### src/rtl/alu_result_display.sv
// alu_result_display: double-dabble conversion of the ALU result onto a 4-digit multiplexed 7-seg display
module alu_result_display #(
    parameter int REFRESH_DIV = 50000
) (
    input  logic       clk,
    input  logic       rst,
    input  logic       load,
    input  logic [7:0] f,
    input  logic       cout,
    output logic       busy,
    output logic       done,
    output logic [3:0] an,
    output logic [6:0] seg,
    output logic       dp
);
    localparam int RW = $clog2(REFRESH_DIV);
    localparam logic [6:0] BLANK = 7'b1111111;

    typedef enum logic [1:0] {IDLE, CONVERT, UPDATE} state_t;

    state_t        state;
    logic [7:0]    sr;
    logic [11:0]   bcd;
    logic [11:0]   adj;
    logic [2:0]    cnt;
    logic          flag;
    logic [11:0]   disp;
    logic          dflag;
    logic [RW-1:0] rcnt;
    logic [1:0]    idx;
    logic [6:0]    s0, s1, s2, s3;

    function automatic logic [6:0] seg7(input logic [3:0] d);
        case (d)
            4'd0:    seg7 = 7'b1000000;
            4'd1:    seg7 = 7'b1111001;
            4'd2:    seg7 = 7'b0100100;
            4'd3:    seg7 = 7'b0110000;
            4'd4:    seg7 = 7'b0011001;
            4'd5:    seg7 = 7'b0010010;
            4'd6:    seg7 = 7'b0000010;
            4'd7:    seg7 = 7'b1111000;
            4'd8:    seg7 = 7'b0000000;
            4'd9:    seg7 = 7'b0010000;
            default: seg7 = BLANK;
        endcase
    endfunction

    assign adj = {bcd[11:8] >= 4'd5 ? bcd[11:8] + 4'd3 : bcd[11:8],
                  bcd[7:4]  >= 4'd5 ? bcd[7:4]  + 4'd3 : bcd[7:4],
                  bcd[3:0]  >= 4'd5 ? bcd[3:0]  + 4'd3 : bcd[3:0]};

    // Capture, eight add-3/shift steps, then commit to the display in one go
    always_ff @(posedge clk or posedge rst) begin
        if (rst) begin
            state <= IDLE;
            busy  <= 1'b0;
            done  <= 1'b0;
            sr    <= '0;
            bcd   <= '0;
            cnt   <= '0;
            flag  <= 1'b0;
            disp  <= '0;
            dflag <= 1'b0;
        end else begin
            case (state)
                IDLE: if (load) begin
                    sr    <= f;
                    flag  <= cout;
                    bcd   <= '0;
                    cnt   <= '0;
                    busy  <= 1'b1;
                    state <= CONVERT;
                end
                CONVERT: begin
                    {bcd, sr} <= {adj[10:0], sr, 1'b0};
                    cnt       <= cnt + 3'd1;
                    if (cnt == 3'd7) begin
                        done  <= 1'b1;
                        state <= UPDATE;
                    end
                end
                UPDATE: begin
                    disp  <= bcd;
                    dflag <= flag;
                    done  <= 1'b0;
                    busy  <= 1'b0;
                    state <= IDLE;
                end
                default: state <= IDLE;
            endcase
        end
    end

    // Free-running refresh divider; the digit index steps on each wrap
    always_ff @(posedge clk or posedge rst) begin
        if (rst) begin
            rcnt <= '0;
            idx  <= '0;
        end else if (rcnt == RW'(REFRESH_DIV - 1)) begin
            rcnt <= '0;
            idx  <= idx + 2'd1;
        end else begin
            rcnt <= rcnt + 1'b1;
        end
    end

    assign s0  = seg7(disp[3:0]);
    assign s1  = disp[11:4] == 8'd0 ? BLANK : seg7(disp[7:4]);
    assign s2  = disp[11:8] == 4'd0 ? BLANK : seg7(disp[11:8]);
    assign s3  = dflag ? seg7(4'd1) : BLANK;
    assign seg = idx == 2'd0 ? s0 : idx == 2'd1 ? s1 : idx == 2'd2 ? s2 : s3;
    assign an  = ~(4'b0001 << idx);
    assign dp  = 1'b1;
endmodule
### config.mk
export PLATFORM = ihp-sg13g2
export DESIGN_NAME = alu_result_display
export DESIGN_NICKNAME = d
export VERILOG_FILES = /design/src/rtl/alu_result_display.sv
export SDC_FILE = /design/constraint.sdc
export NUM_CORES = 1
export LEC_CHECK = 0
export BUFFER_PORTS_ARGS = -buffer_cell sg13g2_buf_2
export CORE_ASPECT_RATIO = 0.6
export CORE_MARGIN = 24
export CORE_UTILIZATION = 59
export CTS_CLUSTER_SIZE = 8
export DETAILED_ROUTE_END_ITERATION = 10
export GPL_ROUTABILITY_DRIVEN = 0
export PLACE_DENSITY = 0.81
export SYNTH_ARGS = -nofsm -noshare
export SYNTH_HDL_FRONTEND = slang
export SYNTH_SLANG_ARGS = --single-unit
### constraint.sdc
create_clock -name clk -period 1.9 [get_ports clk]
set_clock_uncertainty 0.05 [all_clocks]
set_input_delay 0.095 -clock clk [delete_from_list [all_inputs] [get_ports clk]]
set_output_delay 0.095 -clock clk [all_outputs]
set_load 0.02 [all_outputs]
## Word level (Yosys, flattened, before mapping)

Memories as Yosys holds them, arrays and structs flattened.
Cells that the tools add are included.

| word-level totals | value |
|---|---|
| flip-flop bits (word level) | 59 |
| bits in read-only memories | 336 |
| bits of input ports | 12 |
| memories | 3 |

Memory list:

| name | depth | width | read ports | clocked after memory_dff | write ports | line | text |
|---|---|---|---|---|---|---|---|
| (name not given) | 16 | 7 | 1 | 0 | 0 | 34 | `case (d)` |
| (name not given) | 16 | 7 | 1 | 0 | 0 | 34 |  |
| (name not given) | 16 | 7 | 1 | 0 | 0 | 34 |  |

| operators by class | value |
|---|---|
| add/sub/neg operators | 6 |
| magnitude comparators | 3 |
| equal/unequal tests | 8 |
| shift-type cells | 1 |
| multiplexer cells | 23 |
| bitwise logic cells | 1 |
| reduce and logical (&&, ||, !) cells | 12 |

Operators with widths:

| cell | count |
|---|---|
| two-way mux 7 bit | 5 |
| case mux 12 bit (2 select lines) | 1 |
| adder 16 x 1 -> 16 bit (second input constant) | 1 |
| == test 16 bit (second input constant) | 1 |
| two-way mux 16 bit | 1 |
| case mux 8 bit (2 select lines) | 1 |
| greater-or-equal comparator 4 x 3 -> 1 bit (second input constant) | 3 |
| two-way mux 12 bit | 1 |
| AND reduction 2 bit | 5 |
| two-way mux 3 bit | 3 |
| adder 4 x 2 -> 4 bit (second input constant) | 2 |
| zero test 8 bit | 1 |
| two-way mux 4 bit | 2 |
| two-way mux 8 bit | 1 |
| case mux 3 bit (2 select lines) | 1 |
| nonzero test 2 bit | 3 |
| == test 2 x 1 -> 1 bit (second input constant) | 2 |
| == test 2 bit (second input constant) | 2 |
| zero test 2 bit | 2 |
| zero test 4 bit | 1 |
| two-way mux 2 bit | 2 |
| != test 2 bit (second input constant) | 2 |
| inverter 4 bit | 1 |
| case mux 1 bit (2 select lines) | 2 |
| other kinds (7) | 8 |

## Depth between registers and ports, before layout

Gate-level depths: netlist of the first run.

| logic depth | value |
|---|---|
| word-level depth | 5 |
| gate-level depth with buffers | 7 |
| depth with buffers taken out | 5 |

## Worst setup path after synthesis of the first run

OpenSTA, ideal clock, no wires.

| timing path | value |
|---|---|
| path type | reg-to-reg |
| start | register rcnt[1] |
| end | register rcnt[12] |
| arrival | 1013 ps |
| data required time | 1727 ps |
| path slack | 714 ps |
| stages on the path, launching flop included | 8 |
| buffers on the path | 2 |
| cells stage by stage | dfrbpq_1 -> and4_1 -> buf_2 -> and4_1 -> buf_8 -> and4_1 -> nand2_2 -> xnor2_1 |

| on the way | value |
|---|---|
| longest elaborated chain between the ends | 2 |
| elaborated cells on any way between the ends | 3 |

Ends and longest elaborated chain:

| what | line | text |
|---|---|---|
| start, declared | 29 | `logic [RW-1:0] rcnt;` |
| start signal, assigned | 104 | `rcnt <= rcnt + 1'b1;` |
| adder 16 x 1 -> 16 bit or == test 16 bit (tied branches) | 104, 100 |  |
| two-way mux 16 bit (*) | 100 | `end else if (rcnt == RW'(REFRESH_DIV - 1)) begin` |

Every way passes the cells marked *; elsewhere a longest branch is shown, timed or not.
A chain may end at the register's enable or synchronous reset.

## Final worst setup path of the first run

| timing path | value |
|---|---|
| start | register disp[11] |
| end | output seg[4] |

| on the way | value |
|---|---|
| longest elaborated chain between the ends | 5 |
| elaborated cells on any way between the ends | 8 |

Ends and longest elaborated chain:

| what | line | text |
|---|---|---|
| start, declared | 27 | `logic [11:0] disp;` |
| start signal, assigned | 63 | `disp <= '0;` |
| start signal, assigned | 84 | `disp <= bcd;` |
| memory read (16 x 7 bit) or zero test 4 bit (tied branches) | - |  |
| two-way mux 7 bit | 110 | `assign s2 = disp[11:8] == 4'd0 ? BLANK : seg7(disp[11:8]);` |
| two-way mux 7 bit | 112 | `assign seg = idx == 2'd0 ? s0 : idx == 2'd1 ? s1 : idx == 2'd2 ? s2 : s3;` |
| two-way mux 7 bit (*) (2 in series) | 112 |  |
| end, declared | 13 | `output logic [6:0] seg,` |

Marks and branches as above.

==> flow_summary.toml, run 1 <==
[final_layout]
diodes = 0
drive_above_1_share_pct = 10.3
fillCellCount = 409
nets = 415
postLayoutCellArea_um2 = 6440
syn_to_final_growth_pct = 13.2
seqCellArea_um2 = 2890
multi_input_area_um2 = 2550

[clock_network]
cts_resized = 0
cts_sinks = 59
cts_setup_buffers = 0
htreeDepth = 4
cts_buffer_depth = 2
clkLatencyLatePin_ns = 0.33
clock-root-buffer = "buf_4"
cts_tree = "done"
numCtsBuffers = 17
path_clk_slew_ns = 0.03

[detailed_routing]
vias = 2567
first_pass_iters = 4
routed_via_density = 6.32
wire_per_inst_um = 23.6
ant_nets = 0
first_iter_violations = 141
drc = 0
routed_wl_um = 9580

[worst_setup_path]
path_max_fanout = 8
rrSetupSlack_ns = 0.59
worstPathArrival_ns = 1.42
r2r_start = "state[1]"
crit_family = "simple AND/OR/NAND/NOR gates"
critPathSlowestCell = "or4_1"
cp-start-kind = "flip-flop"
critPathLaunch = "disp[11]"
end_kind = "output port"
slowest_delay_ns = 0.28
crit_type = "reg -> out"
cp_cell_sequence = "or4_1 > o21ai_1 > a21oi_1 > nor3_1 > a21o_1 > buf_2"
crit_buf_inv = 1
required_ns = 1.75

[synthesis]
syn_area_um2 = 5690
synth.distinct_cells = 28
synth.largest_area_cell = "dfrbpq_1"
synth_seq_area_share_pct = 50.8
yosys.cell_count.top_type = "dfrbpq_1"
synth_top_cells_by_count = "dfrbpq_1 (59), nand2_1 (42), o21ai_1 (42), nor2_1 (28), a21oi_1 (21)"
synthCells = 349
yosysWarnings = 1
ys_seq_elements = 59
yosysTopAreaCellShare_pct = 50.8
synthFlopType = "dfrbpq_1"
syn_nets = 361
synth.area.top_cells = "dfrbpq_1 (51%), o21ai_1 (6.7%), mux2_1 (5.7%)"
syn_area_per_cell_um2 = 16.3

[sta]
period_needed_ns = 1.56
setup_viol = 0
tightest_slew_ns = 0.426
drv_fanout = 1
fmax_mhz = 639
finalCritPeriodShare_pct = 82.3
slew_violations = 0
relSlewSlack_pct = 83.0
tns_ns = 0
final_hold_viol_count = 0
rsz0062_at_grt = "no"

[die]
die_x_um = 175
core_um2 = 9100
die_y_um = 124
initial_core_util_pct = 62.6
n_tap_cell = 0
rows = 19
boundaryPins = 26
die-area_um2 = 21700

[global_routing]
grt_pass1_wl_um = 15500
grt_overflow = 0
grt_pass1_vias = 2611
grt_start_max_net_pins = 17
antenna_found_initial = 0
track_usage_pct = 6.10

[hold_path]
hold_path.class = "in -> reg"
hold_start = "f[1]"

[placed_design]
io_buffers = 24
hpwl_um = 7110
dpl_cell_area_um2 = 5930

[run_status]
violations = "fanout limit"
status = "finished with violations"

[power_and_ir_drop]
ir_drop_v = 0.0185
power_density_nw_per_um2 = 719
p_leak_nw = 207
total_power_mw = 4.63

[flow_run]
maxCapViolations = 0
==> worst reg2reg max path, stage delays in order (launching register included) <==
cell	delay (ns)
dfrbpq_1	0.23
nor2b_1	0.34
buf_1	0.24
nand2_1	0.10
nor2_1	0.07
o21ai_1	0.07
o21ai_1	0.06
==> final timing paths <==
check | cells past startpoint | to
min in group asynchronous | 2 | disp[0]
max in group asynchronous | 4 | flag
min | 3 | sr[1]
max reg2reg | 6 | bcd[5]
min reg2reg | 2 | sr[5]
max | 6 | seg[4]
==> cell type report <==
class / instances / area share (%)
sequential: 59 / 44.9
multi-input combinational: 254 / 39.7
timing repair buffer: 51 / 7.27
clock buffer: 17 / 6.08
inverter: 19 / 1.61
clock inverter: 5 / 0.422
tie: 1 / 0.113
==> logic make-up after synthesis <==
logic type | synth area share, %
simple gates | 20.7
buf+inv | 4.24
flops | 50.8
compound gates | 13.3
mux | 5.74
xor+xnor | 5.10
other cells | 0.127
==> cells in the final DEF, fill, tap and decap left out, drive strengths merged <==
cell,netlist,final
nand4,5,5
a21oi,21,21
and2,5,5
o21ai,42,42
xnor2,13,13
buf,16,62
and3,1,1
nor4,1,1
nand2b,6,6
nand3b,2,2
nand3,15,15
or4,2,2
nand2,43,43
nor2b,8,8
nor2,28,28
mux2,18,18
tiehi,1,1
a22oi,8,8
and4,5,5
dlygate4sd3,0,6
nor3,14,14
xor2,7,7
or2,2,2
inv,19,24
a21o,8,8
dfrbpq,59,59
==> registers in the layout (all words and copies together) (netlist names) <==
name,count
rcnt,16
bcd,12
disp,12
sr,8
cnt,3
idx,2
state,2
busy,1
dflag,1
done,1
flag,1
==> per-layer routing <==
layer | GRT usage, % | up-vias | wire length [µm]
Metal2 | 14.6 | 1169 | 4930
Metal1 | - | 1356 | -
Metal4 | 0 | 0 | 145
Metal5 | 0 | - | 0
Metal3 | 10.3 | 42 | 4500
==> what timing repair did <==
item | 4_1_cts | 5_1_grt
endpoints found under the hold margin | 6 | 0
endpoints found under the setup margin | 0 | 0
hold buffers | 6 | 0
==> power breakdown <==
group	internal [mW]	switching, mW	total, mW
Clock	0.640	0.347	0.987
Sequential	2.16	0.243	2.40
Combinational	0.571	0.674	1.25
==> stage by stage <==
step	hold slack, ns	cells	worst slack, ns	util [%]
2_1_floorplan	0.173	349	0.512	-
3_3_place_gp	0.226	378	0.658	65.1
3_5_place_dp	0.227	378	0.573	65.1
4_1_cts	0.0104	406	0.345	70.8
5_1_grt	0.000325	406	0.235	70.8
6_report	0.0124	406	0.336	70.8
(Power assumes the default switching activity.)
==> run 2, diff against run 1 <==
--- a/config.mk
+++ b/config.mk
@@ -5,14 +5,15 @@
 export SDC_FILE = /design/constraint.sdc
 export NUM_CORES = 1
 export LEC_CHECK = 0
+export ABC_AREA = 1
 export BUFFER_PORTS_ARGS = -buffer_cell sg13g2_buf_2
 export CORE_ASPECT_RATIO = 0.6
 export CORE_MARGIN = 24
-export CORE_UTILIZATION = 59
+export CORE_UTILIZATION = 53
 export CTS_CLUSTER_SIZE = 8
 export DETAILED_ROUTE_END_ITERATION = 10
 export GPL_ROUTABILITY_DRIVEN = 0
-export PLACE_DENSITY = 0.81
+export PLACE_DENSITY = 0.77
 export SYNTH_ARGS = -nofsm -noshare
 export SYNTH_HDL_FRONTEND = slang
 export SYNTH_SLANG_ARGS = --single-unit
==> constraint.sdc (replaced) <==
create_clock -name clk -period 1.3 [get_ports clk]
set_clock_uncertainty 0.05 [all_clocks]
set_input_delay 0.065 -clock clk [delete_from_list [all_inputs] [get_ports clk]]
set_output_delay 0.065 -clock clk [all_outputs]
set_load 0.02 [all_outputs]
==> run 2 against run 1 <==
The flow finishes with violations (fanout limit, setup timing). Sequential power is 43% higher. Clock power is 48% higher. Via count is 9.6% higher. Synthesized cell count is 2.6% higher. Cell area is 4.8% higher. Count of clock-buffer cells in the layout stayed put. Synthesized area is 4.8% lower. Global-route usage is 0.33 points higher. Routed wire length is 7.3% higher.
==> flow_summary.toml, run 2 <==
[worst_setup_path]
worstPathArrival_ns = 1.35
r2r.worst_path.cells = 10
slowest_delay_ns = 0.22
end_kind = "output port"
crit_buf_inv = 3
worstReg2RegEnd = "rcnt[15]"
r2r_start = "rcnt[1]"
crit_type = "reg -> out"
cp_cell_sequence = "inv_2 > buf_2 > nand3_1 > nand2b_1 > o21ai_1 > o21ai_1 > nand2_1 > or4_1 > buf_8"
critPathSlowestCell = "or4_1"
critPathLaunch = "disp[10]"
crit_family = "simple AND/OR/NAND/NOR gates"
cp-start-kind = "flip-flop"
required_ns = 1.19
path_max_fanout = 3
crit_top_cell = "o21ai_1"
rrSetupSlack_ns = -0.07

[sta]
setup_viol = 9
period_needed_ns = 1.47
slew_violations = 0
finalCritPeriodShare_pct = 113
setup_ws_ns = -0.166
fmax_mhz = 682
final_hold_viol_count = 0
drv_fanout = 1
rsz0062_at_grt = "yes"
relSlewSlack_pct = 84.2
tightest_slew_ns = 0.397

[die]
die_x_um = 179
core_um2 = 9830
die-area_um2 = 22600
initial_core_util_pct = 55.1
die_y_um = 126
boundaryPins = 26
rows = 20
n_tap_cell = 0

[clock_network]
cts_tree = "done"
clock-root-buffer = "buf_4"
cts_buffer_depth = 2
numCtsBuffers = 17
clkLatencyLatePin_ns = 0.33
cts_sinks = 59
htreeDepth = 4
path_clk_slew_ns = 0.03

[final_layout]
diodes = 0
syn_to_final_growth_pct = 24.6
seqCellArea_um2 = 2900
reg_top3 = "rcnt: 16 flops, bcd: 12 flops, disp: 12 flops"
largest_register = "rcnt"
fillCellCount = 457
drive_above_1_share_pct = 18.2
largest_reg_flops = 16
final_core_util_pct = 68.7
mostFrequentLayoutCells = "inv_1 (52), o21ai_1 (52), dfrbpq_1 (51), buf_1 (50), nand2_1 (47)"
multi_input_area_um2 = 2220
nets = 475

[detailed_routing]
first_pass_iters = 4
routed-wl-metal3_um = 4820
drc = 0
routed_wl_um = 10300
route.metal4.wl_um = 387
routed_via_density = 6.04
ant_nets = 0
wire_per_inst_um = 22.0
first_iter_violations = 100
vias = 2814
wirelength_metal2_um = 5060

[flow_run]
maxCapViolations = 0

[synthesis]
synth_seq_area_share_pct = 53.4
synth.area.top_cells = "dfrbpq_1 (53%), o21ai_1 (8.7%), nand2_1 (7.4%)"
yosysTopAreaCellShare_pct = 53.4
yosysWarnings = 1
syn_area_um2 = 5420
ys_seq_elements = 59
synth_top_cells_by_count = "dfrbpq_1 (59), nand2_1 (55), inv_1 (54), o21ai_1 (52), nor2_1 (30)"
yosys.cell_count.top_type = "dfrbpq_1"
synthFlopType = "dfrbpq_1"
syn_nets = 370
syn_area_per_cell_um2 = 15.1
synth.largest_area_cell = "dfrbpq_1"
synthCells = 358
synth.distinct_cells = 26

[placed_design]
io_buffers = 24
hpwl_um = 7330
pre_cts_ws_ns = -0.0912

[global_routing]
track_usage_pct = 6.43
grt_start_max_net_pins = 17
grtUsagemetal3_pct = 11.5
metal4_usage_pct = 0.243
antenna_found_initial = 0
grt_pass1_vias = 2860
metal2_usage_pct = 14.3
grt_overflow = 0
grt.busiest_layer = "Metal2"
grt_pass1_wl_um = 16600

[hold_path]
hold_start = "rcnt[1]"
min_to = "rcnt[1]"
whs_path_depth = 1
hold_path.class = "reg -> reg"

[power_and_ir_drop]
ir_drop_v = 0.00813
p_leak_nw = 238
power_density_nw_per_um2 = 1030

[run_status]
violations = "fanout limit, setup timing"
status = "finished with violations"
[run 2: area by class of cell]
| class | instances | area share, % |
|---|---|---|
| inverter | 55 | 4.65 |
| clock inverter | 5 | 0.403 |
| timing repair buffer | 93 | 13.1 |
| multi-input combinational | 236 | 32.9 |
| sequential | 59 | 43.0 |
| tie | 1 | 0.107 |
| clock buffer | 17 | 5.80 |
[run 2: worst max-delay path by stage]
stage	end	slack [ns]	cells past startpoint
final	seg[3]	-0.17	9
after global routing	seg[3]	-0.26	9
after CTS	seg[3]	-0.15	9
after detailed placement	rcnt[15]	-0.09	9
after global placement	rcnt[15]	0.03	9
after floorplan	rcnt[15]	-0.18	9
[run 2: timing repair]
action                     CTS  global route
setup buffers               17             8
pin swaps                   10            12
resized for setup           20            13
hold endpoints to repair    11             0
hold buffers                11             0
setup endpoints to repair   10            17
[run 2: logic make-up (layout without fill, tap and decap cells)]
family / after synthesis / count (layout) / synth area share [%]
AND/OR/NAND/NOR: 138 / 138 / 21.5
flip-flops: 59 / 59 / 53.4
AO/OA/AOI/OAI: 87 / 87 / 15.3
XOR/XNOR: 8 / 8 / 2.14
multiplexers: 3 / 3 / 1.00
buffers and inverters: 62 / 170 / 6.50
other: 1 / 1 / 0.134
[run 2: stage by stage]
stage	TNS, ns	power, mW	hold slack [ns]	instance area, µm²	instances
2_1_floorplan	-0.384	4.61	0.114	5420	358
3_3_place_gp	0	5.13	0.184	5840	409
3_5_place_dp	-0.186	5.19	0.191	5840	409
4_1_cts	-0.788	6.84	0.224	6640	459
5_1_grt	-1.92	7.31	0.231	6750	466
6_report	-0.885	6.93	0.229	6750	466
[run 2: worst register-to-register path: stages, from the launching register on]
cell and delay [ns]:
dfrbpq_2 0.19, nand2_2 0.06, nor3_2 0.09, nand4_1 0.17, nor3_2 0.11, nand4_1 0.10
buf_2 0.12, nor3_2 0.14, nand2_2 0.10, nand2_2 0.04, nor2b_2 0.09
[run 2: metal layers]
| metal | vias to the layer above | part of all wire (%) |
|---|---|---|
| Metal1 | 1459 | - |
| Metal2 | 1277 | 49 |
| Metal3 | 78 | 47 |
| Metal4 | 0 | 3.8 |
| Metal5 | - | 0 |
[run 2: power by group]
group          switching [mW]  internal [mW]
clock                   0.528          0.936
combinational            1.18          0.849
sequential              0.257           3.18
==> run 3, diff against run 2 <==
--- a/config.mk
+++ b/config.mk
@@ -10,9 +10,11 @@
 export CORE_ASPECT_RATIO = 0.6
 export CORE_MARGIN = 24
 export CORE_UTILIZATION = 53
+export CTS_CLUSTER_DIAMETER = 30
 export CTS_CLUSTER_SIZE = 8
 export DETAILED_ROUTE_END_ITERATION = 10
 export GPL_ROUTABILITY_DRIVEN = 0
+export GPL_TIMING_DRIVEN = 0
 export PLACE_DENSITY = 0.77
 export SYNTH_ARGS = -nofsm -noshare
 export SYNTH_HDL_FRONTEND = slang
==> run 3 against run 2 <==
Combinational power grew 6%. Sequential cell count did not move. Non-clock buffer count is 1 lower. Worst setup slack got worse by 0.016 ns. Global-route usage up 0.37 points. Critical path depth stayed put. Worst hold slack got worse by 0.16 ns. Critical path type unchanged. Largest cell class unchanged. Routed wire length grew 6.2%. The flow still finishes with violations (fanout limit, setup timing). Cell area increased by 0.35%.
==> flow_summary.toml, run 3 (synthesis results as in run 2) <==
[flow_run]
maxCapViolations = 0

[placed_design]
dpl.cell_count = 399
io_buffers = 24
pre_cts_ws_ns = -0.475
dpl_cell_area_um2 = 5760
hpwl_um = 8010

[detailed_routing]
route.metal4.wl_um = 226
first_iter_violations = 127
vias = 2769
routed_wl_um = 10900
highest_layer = "Metal5"
drc = 0
ant_nets = 0
wire_per_inst_um = 23.5
wirelength_metal2_um = 5090
routed_via_density = 5.95
routed-wl-metal3_um = 5580
first_pass_iters = 4

[global_routing]
track_usage_pct = 6.80
grt_overflow = 0
grt_pass1_wl_um = 17500
grt_start_max_net_pins = 17
antenna_found_initial = 0
grt_pass1_vias = 2917

[sta]
tightest_slew_ns = 0.279
fin_hold_ws_ns = 0.0673
rsz0062_at_grt = "yes"
setup_ws_ns = -0.182
setup_viol = 9
relSlewSlack_pct = 88.9
fmax_mhz = 675
finalCritPeriodShare_pct = 114
slew_violations = 0
period_needed_ns = 1.48
final_hold_viol_count = 0
drv_fanout = 1

[clock_network]
htreeDepth = 4
cts_tree = "done"
path_clk_slew_ns = 0.03
cts_sinks = 59
cts_buffer_depth = 2
numCtsBuffers = 17
clkLatencyLatePin_ns = 0.33
clock-root-buffer = "buf_4"

[final_layout]
syn_to_final_growth_pct = 25.1
reg_top3 = "rcnt: 16 flops, bcd: 12 flops, disp: 12 flops"
nets = 474
largest_register = "rcnt"
layout_commonest_cell = "o21ai_1"
postLayoutCellArea_um2 = 6770
stdcell_count = 465
fillCellCount = 454
diodes = 0
largest_reg_flops = 16
drive_above_1_share_pct = 20.9
mostFrequentLayoutCells = "o21ai_1 (52), inv_1 (49), nand2_1 (48), buf_1 (48), dfrbpq_1 (47)"

[die]
boundaryPins = 26
initial_core_util_pct = 55.1
core_um2 = 9830
die_x_um = 179
die_y_um = 126
n_tap_cell = 0
die-area_um2 = 22600
rows = 20

[worst_setup_path]
worstReg2RegEnd = "rcnt[15]"
end_kind = "output port"
cp-start-kind = "flip-flop"
r2r_start = "rcnt[1]"
rrSetupSlack_ns = -0.10
worstPathArrival_ns = 1.37
path_max_fanout = 3
r2r.worst_path.cells = 9
crit_type = "reg -> out"
required_ns = 1.19

[power_and_ir_drop]
seq_power_share_pct = 48.8
p_int_mw = 5.05
power_density_nw_per_um2 = 1040
p_leak_nw = 237
total_power_mw = 7.06
power.switching_mw = 2.01
switching_share_pct = 28.5
p_comb_share_pct = 30.5
ir_drop_v = 0.0173
clkPwrFrac_pct = 20.7

[run_status]
status = "finished with violations"
violations = "fanout limit, setup timing"

[hold_path]
hold_path.class = "in -> async"
## run 3: through the flow
step / TNS, ns / util, %
finish: -1.01 / 68.9
detailed placement: -3.83 / 58.6
global route: -2.03 / 68.9
floorplan: -0.384 / -
CTS: -1.38 / 67.7
global placement: -1.53 / 57.4
## run 3: area by class of cell
type	instances	area (µm²)	area share (%)
tie	1	7.26	0.107
clock buffer	17	392	5.78
timing repair buffer	86	827	12.2
buffer	6	43.5	0.643
clock inverter	5	27.2	0.402
inverter	55	330	4.87
multi-input combinational	236	2240	33.0
sequential	59	2910	43.0
## run 3: timing repair
item	CTS	global route
setup buffers	53	11
gates resized for setup	29	25
pin swaps	15	18
setup endpoints to repair	31	33
hold buffers	10	0
endpoints found under the hold margin	10	0
## run 3: power by group through the flow
stage / registers (mW) / logic, mW / clock network (mW)
final: 3.44 / 2.15 / 1.47
after global routing: 3.49 / 2.39 / 1.56
after CTS: 3.43 / 2.05 / 1.48
after detailed placement: 3.43 / 1.80 / 0
after global placement: 3.41 / 1.69 / 0
after floorplan: 3.37 / 1.24 / 0
## run 3: worst max path at each step
stage | startpoint | end | slack [ns] | cells past startpoint
6_report | idx[0] | seg[3] | -0.18 | 9
5_1_grt | idx[0] | seg[3] | -0.27 | 9
4_1_cts | disp[9] | seg[5] | -0.17 | 8
3_5_place_dp | rcnt[0] | rcnt[15] | -0.47 | 9
3_3_place_gp | rcnt[0] | rcnt[15] | -0.43 | 9
2_1_floorplan | rcnt[0] | rcnt[15] | -0.18 | 9
## run 3: critical path, cell delays in order (launching register included)
cell	delay [ns]
dfrbpq_2	0.19
inv_2	0.04
nand2_2	0.06
a21oi_2	0.08
a21o_1	0.13
o21ai_1	0.07
a21oi_1	0.10
nand2_2	0.06
or4_1	0.21
buf_8	0.09
## run 3: per-layer routing
layer   vias to the layer above  GRT usage, %
Metal5                        -             0
Metal4                        2             0
Metal3                       53          12.5
Metal2                     1262          14.9
Metal1                     1452             -
